===== src/rtl/pwm_pkg.sv =====
`default_nettype none
// ============================================================================
// pwm_pkg : shared mode constants and duty-word slicing helper for pwm_multi
// Revision: 1.0
// ============================================================================
package pwm_pkg;

    localparam int PWM_EDGE   = 0;
    localparam int PWM_CENTER = 1;

    // LSB of a channel's duty word inside the packed duty bus
    function automatic int duty_lsb(input int ch, input int width);
        return ch * width;
    endfunction

endpackage
`default_nettype wire


===== src/rtl/pwm_timebase.sv =====
`default_nettype none
// ============================================================================
// pwm_timebase : shared edge/centre-aligned counter with period boundary pulse
// Revision: 1.0
// ============================================================================
module pwm_timebase
    import pwm_pkg::*;
#(
    parameter int WIDTH          = 8,
    parameter int CENTER_ALIGNED = PWM_EDGE
) (
    input  logic             clk,
    input  logic             rst_n,
    input  logic             enable,
    input  logic [WIDTH-1:0] period,
    output logic [WIDTH-1:0] count,
    output logic             boundary,
    output logic             period_start
);

    logic             dir_down;
    logic             dir_down_next;
    logic [WIDTH-1:0] count_next;

    always_comb begin
        count_next    = '0;
        dir_down_next = 1'b0;
        if (period == '0) begin
            count_next    = '0;
            dir_down_next = 1'b0;
        end else if (CENTER_ALIGNED == PWM_CENTER) begin
            if (!dir_down && (count < period)) begin
                count_next = count + 1'b1;
            end else begin
                count_next = count - 1'b1;
            end
            // Turn around at the peak; head back up once the valley is reached
            dir_down_next = (count_next != '0) && (dir_down || (count >= period));
        end else begin
            count_next = (count >= period) ? '0 : count + 1'b1;
        end
    end

    assign boundary = enable && (count_next == '0);

    always_ff @(posedge clk or negedge rst_n) begin
        if (!rst_n) begin
            count        <= '0;
            dir_down     <= 1'b0;
            period_start <= 1'b0;
        end else if (!enable) begin
            count        <= '0;
            dir_down     <= 1'b0;
            period_start <= 1'b0;
        end else begin
            count        <= count_next;
            dir_down     <= dir_down_next;
            period_start <= boundary;
        end
    end

endmodule
`default_nettype wire


===== src/rtl/pwm_multi.sv =====
`default_nettype none
// ============================================================================
// pwm_multi : multi-channel PWM with shared timebase and shadowed duty/period
// Revision: 1.0
// ============================================================================
module pwm_multi
    import pwm_pkg::*;
#(
    parameter int WIDTH          = 8,
    parameter int CHANNELS       = 4,
    parameter int CENTER_ALIGNED = PWM_EDGE,
    parameter int DEFAULT_PERIOD = 2**WIDTH - 1
) (
    input  logic                      ipClk,
    input  logic                      ipReset,
    input  logic                      ipEnable,
    input  logic [WIDTH-1:0]          ipPeriod,
    input  logic [CHANNELS*WIDTH-1:0] ipDutyCycle,
    input  logic                      ipDutyValid,
    output logic                      opDutyReady,
    output logic [CHANNELS-1:0]       opPWM,
    output logic                      opPeriodStart,
    output logic [WIDTH-1:0]          opCount
);

    logic                      pending;
    logic [WIDTH-1:0]          pending_period;
    logic [CHANNELS*WIDTH-1:0] pending_duty;
    logic [WIDTH-1:0]          active_period;
    logic [CHANNELS*WIDTH-1:0] active_duty;
    logic                      boundary;
    logic                      load_accept;
    logic                      apply;
    logic [CHANNELS-1:0]       pwm_next;

    pwm_timebase #(
        .WIDTH          (WIDTH),
        .CENTER_ALIGNED (CENTER_ALIGNED)
    ) u_timebase (
        .clk          (ipClk),
        .rst_n        (ipReset),
        .enable       (ipEnable),
        .period       (active_period),
        .count        (opCount),
        .boundary     (boundary),
        .period_start (opPeriodStart)
    );

    assign opDutyReady = !pending;
    assign load_accept = ipDutyValid && !pending;
    // Shadow copy happens only at a period boundary or while idle, never mid-period
    assign apply       = pending && (!ipEnable || boundary);

    always_ff @(posedge ipClk or negedge ipReset) begin
        if (!ipReset) begin
            pending        <= 1'b0;
            pending_period <= '0;
            pending_duty   <= '0;
            active_period  <= WIDTH'(DEFAULT_PERIOD);
            active_duty    <= '0;
        end else begin
            if (load_accept) begin
                pending        <= 1'b1;
                pending_period <= ipPeriod;
                pending_duty   <= ipDutyCycle;
            end else if (apply) begin
                pending        <= 1'b0;
            end
            if (apply) begin
                active_period <= pending_period;
                active_duty   <= pending_duty;
            end
        end
    end

    for (genvar i = 0; i < CHANNELS; i++) begin : g_ch
        assign pwm_next[i] = ipEnable && (active_duty[duty_lsb(i, WIDTH) +: WIDTH] > opCount);
    end

    always_ff @(posedge ipClk or negedge ipReset) begin
        if (!ipReset) begin
            opPWM <= '0;
        end else begin
            opPWM <= pwm_next;
        end
    end

endmodule
`default_nettype wire


===== config.mk =====
export PLATFORM = asap7
export DESIGN_NAME = pwm_multi
export DESIGN_NICKNAME = d
export VERILOG_FILES = /design/src/rtl/pwm_pkg.sv /design/src/rtl/pwm_timebase.sv /design/src/rtl/pwm_multi.sv
export SDC_FILE = /design/constraint.sdc
export NUM_CORES = 1
export LEC_CHECK = 0
export ABC_AREA = 1
export BUFFER_PORTS_ARGS = -buffer_cell BUFx2_ASAP7_75t_R
export CORE_MARGIN = 1
export CORE_UTILIZATION = 50
export CORNER = TC
export CTS_CLUSTER_SIZE = 20
export DETAILED_ROUTE_END_ITERATION = 16
export GPL_ROUTABILITY_DRIVEN = 0
export PLACE_DENSITY = 0.71
export REMOVE_ABC_BUFFERS = 1
export SYNTH_ARGS = -nofsm -noshare
export SYNTH_HDL_FRONTEND = slang
export SYNTH_HIERARCHICAL = 1
export SYNTH_MINIMUM_KEEP_SIZE = 0
export SYNTH_SLANG_ARGS = --single-unit

===== constraint.sdc =====
# times in ps, capacitances in fF
create_clock -name ipClk -period 890 [get_ports ipClk]
set_clock_uncertainty 10 [all_clocks]
set_input_delay 89 -clock ipClk [delete_from_list [all_inputs] [get_ports ipClk]]
set_output_delay 89 -clock ipClk [all_outputs]
set_load 2 [all_outputs]

==> impl_metrics.ini, run 1 <==
[outcome]
outcome = finished, final reports clean

[hold_path]
hold_path.class = in2async

[finish]
layout.nets = 739
antenna_cells = 0
stdcell_area_um2 = 89.46
post-route-util_pct = 57.00
drive_above_1_share_pct = 23.07
syn2layout_area_growth_pct = 11.18
final_cells = 790
n_fill_cell = 869
final_cell_mix = NOR2x1, DFFASRHQNx1, TIEHIx1
final_common_cell = NOR2x1
seq_area_um2 = 35.63
multi_input_area_um2 = 37.56

[worst_setup_path]
required_ps = 927
path_max_fanout = 43
r2r_start = u_timebase/count[7]
slowest_delay_ps = 84
crit_path_end_kind = register
cp_num_buf_inv = 3
criticalPathCategory = reg2reg
start_kind = register
crit_path_cell_trace = INVx1 -> MAJx2 -> AOI21x1 -> AOI21x1 -> INVx1 -> AO21x2 -> BUFx3 -> AO21x2
critPathLaunch = u_timebase/count[7]
crit_path_top_delay_cell = BUFx3
cp.arrival_ps = 540
r2r_slack_ps = 387
crit_family = compound AO/OA/AOI/OAI gates

[global_routing]
grt_pass1_vias = 4539
grt_start_max_net_pins = 82
overflow = 0
grt_use_total_pct = 7.250
grt_pass1_wl_mm = 2.023

[pwr]
intPower_mw = 0.3706
swShare_pct = 39.81
vdd_drop_max_v = 0.001569
p_switching_mw = 0.2452
clkPwrFrac_pct = 11.9
cellPowerDensity_nw_per_um2 = 6884
seq_power_share_pct = 40.4
power_frac_comb_pct = 47.7
leakagePower_nw = 54.45

[synthesis]
syn-cell-area_um2 = 80.47
ys_seq_area_share_pct = 44.28
syn-instance-count = 561
syn_avg_cell_area_um2 = 0.1434
synthDistinctLibCells = 27
ys_ff_latch = 94
yosys_warnings = 33

[detailed_routing]
num_vias = 4605
wirelength_mm = 1.187
ant_nets = 0
wl_m3_um = 595
wl_m4_um = 88
routedWlPerCell_um = 1.503
viasPerCell = 5.829
drt-m2-wl_um = 464
route.detailed.drc = 0
firstDrtPassIters = 4
initialDrtViolationCount = 85

[clocking]
cts_setup_buffers = 0
clock_sinks = 94
cts_tree = done
insertion_delay_ps = 65
clock-root-buffer = BUFx4
ctsHtreeMaxLevel = 3
cts_made_buffers = 9
clock_path_buffers = 2
path_clk_slew_ps = 26
hold_buffers = 0
cts-resized-gates = 0

[placement]
placed_cells = 776
portBuffers = 57
hpwl_um = 870.6
dpl_cell_area_um2 = 87.74
pre_cts_ws_ps = 391.5

[floorplan]
dieHeight_um = 14.69
die_area_um2 = 215.6
pin_count = 58
dieWidth_um = 14.69
core.rowCount = 46
core_area_um2 = 156.9
initial_core_util_pct = 51.27

[sta]
report.final.slew_viol_count = 0
final-setup-viol-count = 0
setup-tns-final_ps = 0
slew_headroom_pct = 9.719
fmax_mhz = 1986
setup_slack_ps = 386.6
hold_violations = 0
finalCritPeriodShare_pct = 56.57
rsz0062_at_grt = no
period_needed_ps = 503.4
max_slew.worst_pin.slew_ps = 288.9

[run]
maxCapViolations = 0
-- worst reg2reg max path: stages (launching register included) --
cell	delay, ps
DFFASRHQNx1	71
INVx1	65
MAJx2	52
AOI21x1	25
AOI21x1	19
INVx1	11
AO21x2	83
BUFx3	86
AO21x2	65
-- logic make-up after synthesis --
family                     count (synthesis)  synth area share (%)
adders and majority gates                  1                0.1631
AOI/OAI and AO/OA                        125                 15.80
xor gates and xnor gates                  40                 8.099
buffers and inverters                    104                 8.951
and+or+nand+nor                          195                 22.59
other                                      2                0.1087
DFF                                       94                 44.28
-- synth_stat cells, drive strengths merged --
master / instances / area share, %
OAI21: 27 / 3.9
NAND3: 4 / 0.96
NAND2: 46 / 5.1
NOR2: 138 / 15
BUF: 29 / 4.8
TIEHI: 2 / 0.11
NOR3: 4 / 0.80
INV: 75 / 4.1
DFFASRHQN: 94 / 44
XNOR2: 15 / 3.0
XOR2: 25 / 5.1
MAJ: 1 / 0.16
AND2: 3 / 0.33
AO21: 84 / 9.8
AOI22: 1 / 0.18
AOI21: 13 / 1.9
-- cell type report --
class | instances | share of cell area (%)
Sequential cell | 94 | 39.83
Tie cell | 94 | 4.596
Inverter | 75 | 3.716
Clock buffer | 14 | 1.923
Tap cell | 92 | 2.999
Timing Repair Buffer | 60 | 4.954
Multi-Input combinational cell | 361 | 41.98
-- power groups by stage --
stage | Combinational [mW] | Clock, mW | Sequential, mW
after global placement | 0.289 | 0 | 0.252
after CTS | 0.296 | 0.0745 | 0.250
after detailed placement | 0.295 | 0 | 0.253
after floorplan | 0.267 | 0 | 0.246
after global routing | 0.311 | 0.0782 | 0.253
final | 0.294 | 0.0731 | 0.249
-- layer usage --
metal  vias up  global-route usage (%)  share of wire (%)
M1        1878                       -                  -
M2        2532                   16.12                 39
M3         160                   14.47                 50
M4          35                   2.252                7.4
M5           0                   2.715                3.2
M6           0                       0                  0
M7           -                       0                  0
-- registers in the layout, indices dropped and copies added, names as in the netlist --
signal and count:
active_duty 32, active_period 8, opPWM 4, pending 1
pending_duty 32, pending_period 8, u_timebase/count 8, u_timebase/period_start 1
-- metrics by stage --
| stage | hold slack (ps) | power (mW) |
|---|---|---|
| floorplan | 52.33 | 0.5132 |
| global placement | 61.43 | 0.5417 |
| detailed placement | 61.54 | 0.5480 |
| CTS | 27.93 | 0.6200 |
| global route | 24.11 | 0.6426 |
| finish | 29.81 | 0.6159 |
-- path summary, 6_finish.rpt --
check	endpoint	cells after the start
worst max-delay path	active_duty[18]	8
worst min register to register	active_period[1]	2
min in group ipClk	pending_duty[9]	2
worst max register to register	active_duty[18]	8
max in group asynchronous	active_duty[30]	2
worst min-delay path	pending_period[2]	1
(Power assumes the default switching activity.)
==> run 2, diff against run 1 <==
Settings changed: ABC_AREA 1 to 0, PLACE_DENSITY 0.71 to 0.74.
Clock period 890 ps to 420 ps, I/O delays scaled along.
==> impl_metrics.ini, run 2 <==
[outcome]
outcome = finished with violations
violations = negative hold slack

[sta]
hold_violations = 8
report.final.slew_viol_count = 0
slew_headroom_pct = 20.40
period_needed_ps = 371.2
fmax_mhz = 2694
rsz0062_at_grt = no
final-setup-viol-count = 0
setup-tns-final_ps = 0
max_slew.worst_pin.slew_ps = 254.7
worst_hold_slack_ps = -7.512
finalCritPeriodShare_pct = 88.37

[global_routing]
overflow = 0
grt_use_total_pct = 8.396
grt_pass1_wl_mm = 2.134
grt_pass1_vias = 4618
grt_start_max_net_pins = 81

[synthesis]
yosys_warnings = 33
netlist_top_cells_area = DFFASRHQNx1, NOR2x1, AO21x1
synthDistinctLibCells = 33
ys_ff_latch = 94
synth_compound_area_share_pct = 19.52
yosysTopAreaCell = DFFASRHQNx1
syn_avg_cell_area_um2 = 0.1563
yosys-top-cells-count = DFFASRHQNx1, NOR2x1, AO21x1, AND2x2
yosys.area_share.xor_xnor_pct = 6.287
synth_comb_area_leader = compound AO/OA/AOI/OAI gates
yosys.area.top_type_share_pct = 49.24
syn-instance-count = 463
ys.flop_type = DFFASRHQNx1
synth-simple-area-share_pct = 18.80
syn-cell-area_um2 = 72.36
synthArstFlopShare_pct = 100.0
yosysMostFrequentCell = DFFASRHQNx1
ys_seq_area_share_pct = 49.24
synth_fa_ha_area_share_pct = 0.9067

[floorplan]
dieHeight_um = 14.03
core.rowCount = 44
die_area_um2 = 196.8
dieWidth_um = 14.03
core_area_um2 = 142.4
pin_count = 58
initial_core_util_pct = 50.81

[worst_setup_path]
r2r_start = u_timebase/count[5]
cp.arrival_ps = 418
r2r_slack_ps = 49
criticalPathCategory = reg2reg
r2r-end = active_duty[13]
required_ps = 467
path_max_fanout = 21
r2r_cells = 8
crit_path_end_kind = register
start_kind = register

[placement]
portBuffers = 57
hpwl_um = 894.6
dpl_cell_area_um2 = 81.56

[finish]
antenna_cells = 0
drive_above_1_share_pct = 38.12
layout.nets = 729
multi_input_area_um2 = 32.94
largestRegisters = active_duty x32, pending_duty x32
syn2layout_area_growth_pct = 23.09
final_cell_mix = BUFx2, DFFASRHQNx1, TIEHIx1
seq_area_um2 = 35.63
stdcell_area_um2 = 89.07
final_common_cell = BUFx2
n_fill_cell = 780

[clocking]
path_clk_slew_ps = 28
clock-root-buffer = BUFx4
cts_tree = done
cts_setup_buffers = 0
insertion_delay_ps = 66
cts-resized-gates = 0
clock_path_buffers = 2
ctsHtreeMaxLevel = 3
cts_made_buffers = 9
clock_sinks = 94
hold_buffers = 82

[pwr]
vdd_drop_max_v = 0.002260
leakagePower_nw = 57.22
cellPowerDensity_nw_per_um2 = 8817
power_mw = 0.7854

[detailed_routing]
viasPerCell = 6.437
route.detailed.drc = 0
routedWlPerCell_um = 1.635
initialDrtViolationCount = 137
wirelength_mm = 1.272
num_vias = 5008
ant_nets = 0
firstDrtPassIters = 3

[run]
maxCapViolations = 0

[hold_path]
hold_path.class = in2async
## run 2: cell types whose count changed after synthesis, moves of 19 or more
cell	delta
NOR2x1	-82
INVx1	-43
AO21x2	-38
AND2x2	+29
OA21x2	+24
OAI21x1	-23
NAND2x1	-21
BUFx2	+19
## run 2: worst max-delay path, stage by stage, from the launching register on
cell and delay [ps]:
DFFASRHQNx1 91, OA22x2 42, OR4x2 59, AO21x1 31, OAI21x1 13, OA21x2 43, BUFx6f 31, AND2x2 27
AOI21x1 9
## run 2: layout make-up
type / instances / area share, %
clock buffers: 13 / 1.359
inverters: 29 / 1.424
repair buffers: 148 / 12.46
tie cells: 94 / 4.616
flip-flops and latches: 94 / 40.01
multi-input cells: 309 / 36.98
well taps: 88 / 2.881
clock inverters: 3 / 0.2783
## run 2: cells by family after synthesis
group,Yosys count
flip-flops,94
AO/OA/AOI/OAI,128
buffers and inverters,58
AND/OR/NAND/NOR,148
XOR/XNOR,28
adder cells (fa/ha/maj),5
other,2
## run 2: layer usage
| layer | part of all wire (%) | wire length, µm | GRT usage, % |
|---|---|---|---|
| M7 | 0 | 0 | 0 |
| M6 | 0 | 0 | 0 |
| M5 | 2.8 | 36 | 2.716 |
| M4 | 8.3 | 105 | 2.602 |
| M3 | 52 | 662 | 17.43 |
| M2 | 37 | 468 | 18.25 |
## run 2: where the power goes
group,leakage [nW],internal [mW],switching (mW)
Combinational,39.2,0.144,0.113
Sequential,16.4,0.322,0.0706
Clock,1.63,0.0514,0.0845
## run 2: worst max-delay path by stage
stage	from	end	slack, ps	cells after the start
after floorplan	u_timebase/count[5]	active_duty[0]	39	7
after detailed placement	u_timebase/count[5]	active_period[2]	62	7
after global placement	u_timebase/count[5]	active_duty[15]	69	7
final	u_timebase/count[5]	active_duty[13]	49	8
after CTS	u_timebase/count[5]	active_duty[12]	54	8
after global routing	u_timebase/count[5]	active_duty[12]	42	8
## run 2: metrics by stage
step | hold WS [ps] | cells | utilization (%) | setup WS [ps]
after floorplan | 5.332 | 526 | - | 38.58
after global placement | 53.74 | 679 | 57.27 | 69.01
after detailed placement | 54.34 | 679 | 57.27 | 62.04
after CTS | 1.432 | 777 | 62.49 | 53.92
after global routing | 3.260 | 778 | 62.54 | 42.33
final | -7.512 | 778 | 62.54 | 48.85
==> run 3, diff against run 2 <==
Settings changed: CELL_PAD_IN_SITES_DETAIL_PLACEMENT set to 0, CELL_PAD_IN_SITES_GLOBAL_PLACEMENT set to 1, CORE_UTILIZATION 50 to 44, PLACE_DENSITY 0.74 to 0.88.
==> impl_metrics.ini, run 3 (synthesis results as in run 2) <==
[outcome]
outcome = finished, final reports clean

[placement]
hpwl_um = 913.4
pre_cts_ws_ps = 53.61
placed_cells = 684
portBuffers = 57

[detailed_routing]
ant_nets = 0
route.detailed.drc = 0
routedWlPerCell_um = 1.643
viasPerCell = 6.334
firstDrtPassIters = 3
initialDrtViolationCount = 97
wirelength_mm = 1.288
num_vias = 4966

[finish]
layout.nets = 729
syn2layout_area_growth_pct = 24.20
antenna_cells = 0
drive_above_1_share_pct = 38.12
final_cells = 784
final_common_cell = BUFx2
largestRegisters = active_duty x32, pending_duty x32
final_cell_mix = BUFx2, DFFASRHQNx1, TIEHIx1

[clocking]
clock-root-buffer = BUFx4
cts-resized-gates = 0
clock_path_buffers = 2
cts_tree = done
path_clk_slew_ps = 29
insertion_delay_ps = 67
clock_sinks = 94
ctsHtreeMaxLevel = 3
cts_made_buffers = 9

[sta]
setup_slack_ps = 41.04
finalCritPeriodShare_pct = 90.23
rsz0062_at_grt = no
max_slew.worst_pin.slew_ps = 240.1
fmax_mhz = 2639
final-setup-viol-count = 0
setup-tns-final_ps = 0
hold_violations = 0
period_needed_ps = 379.0
report.final.slew_viol_count = 0
slew_headroom_pct = 24.98

[global_routing]
grt_use_total_pct = 7.491
grt_start_max_net_pins = 75
grt_pass1_wl_mm = 2.194
overflow = 0
grt_pass1_vias = 4778

[worst_setup_path]
path_common_cell = OA21x2
cp_num_buf_inv = 1
crit_path_cell_trace = OA22x2 -> OR4x2 -> AO21x1 -> OAI21x1 -> OA21x2 -> BUFx3 -> OA21x2
slowest_delay_ps = 92
crit_path_top_delay_cell = DFFASRHQNx1
crit_family = compound AO/OA/AOI/OAI gates
criticalPathCategory = reg2reg
cp.arrival_ps = 418
critPathLaunch = u_timebase/count[5]
crit_path_end_kind = register
path_max_fanout = 24
required_ps = 459
r2r_start = u_timebase/count[5]
start_kind = register

[pwr]
leakagePower_nw = 57.92
vdd_drop_max_v = 0.002751
cellPowerDensity_nw_per_um2 = 9122

[floorplan]
initial_core_util_pct = 44.56
die_area_um2 = 219.8
pin_count = 58
core_area_um2 = 162.4
dieWidth_um = 14.82
core.rowCount = 47
dieHeight_um = 14.82

[run]
maxCapViolations = 0

[hold_path]
hold_path.class = in2async
-- run 3: final cells by class --
cell class              instances  area (µm²)
clock buffers                  14       1.808
repair buffers                148       10.96
fillers                       816       72.54
multi-input cells             309       32.94
inverters                      29       1.268
clock inverters                 2      0.4082
flip-flops and latches         94       35.63
well taps                      94       2.741
tie cells                      94       4.112
-- run 3: final timing paths --
| path | depth (start not counted) | endpoint | slack, ps |
|---|---|---|---|
| worst max-delay path | 7 | active_period[1] | 41 |
| worst min-delay path | 2 | pending_period[7] | 13 |
| worst max register to register | 7 | active_period[1] | 41 |
| worst min register to register | 1 | active_duty[16] | 53 |
| max in group asynchronous | 3 | pending | 245 |
| min in group ipClk | 4 | pending_period[5] | 16 |
-- run 3: where the power goes --
part           switching, mW  internal [mW]  leakage (nW)
clock                 0.0892         0.0836          2.61
sequential            0.0705          0.322          16.4
combinational          0.112          0.142          38.9
total                  0.272          0.548          57.9
-- run 3: what timing repair did --
action,in CTS,in global routing
hold buffers,81,3
setup buffers,0,0
hold endpoints to repair,43,3
-- run 3: metal layers --
metal  global-route usage [%]  wire [µm]  part of all wire (%)  vias to the layer above
M7                          0          0                     0                        -
M2                      16.73        490                    38                     2744
M4                      2.574        113                   8.8                       39
M5                      2.220         34                   2.6                        0
M1                          -          -                     -                     1925
M6                          0          0                     0                        0
M3                      15.15        649                    50                      258
-- run 3: through the flow --
| step | total power, mW | cell area (µm²) | hold slack [ps] | util, % |
|---|---|---|---|---|
| 2_1_floorplan | 0.5956 | 73.95 | 5.332 | - |
| 3_3_place_gp | 0.6347 | 81.53 | 53.12 | 50.20 |
| 3_5_place_dp | 0.6405 | 81.53 | 54.55 | 50.20 |
| 4_1_cts | 0.8213 | 89.65 | 0.3170 | 55.20 |
| 5_1_grt | 0.8487 | 89.87 | 10.17 | 55.34 |
| 6_report | 0.8198 | 89.87 | 12.76 | 55.34 |
-- run 3: worst register-to-register path, delay by kind of cell, from the launching register on --
family                 cells  stage delay, ps
buffers and inverters      1              42
AOI/OAI and AO/OA          5             159
and+or+nand+nor            1              59
DFF                        1              92
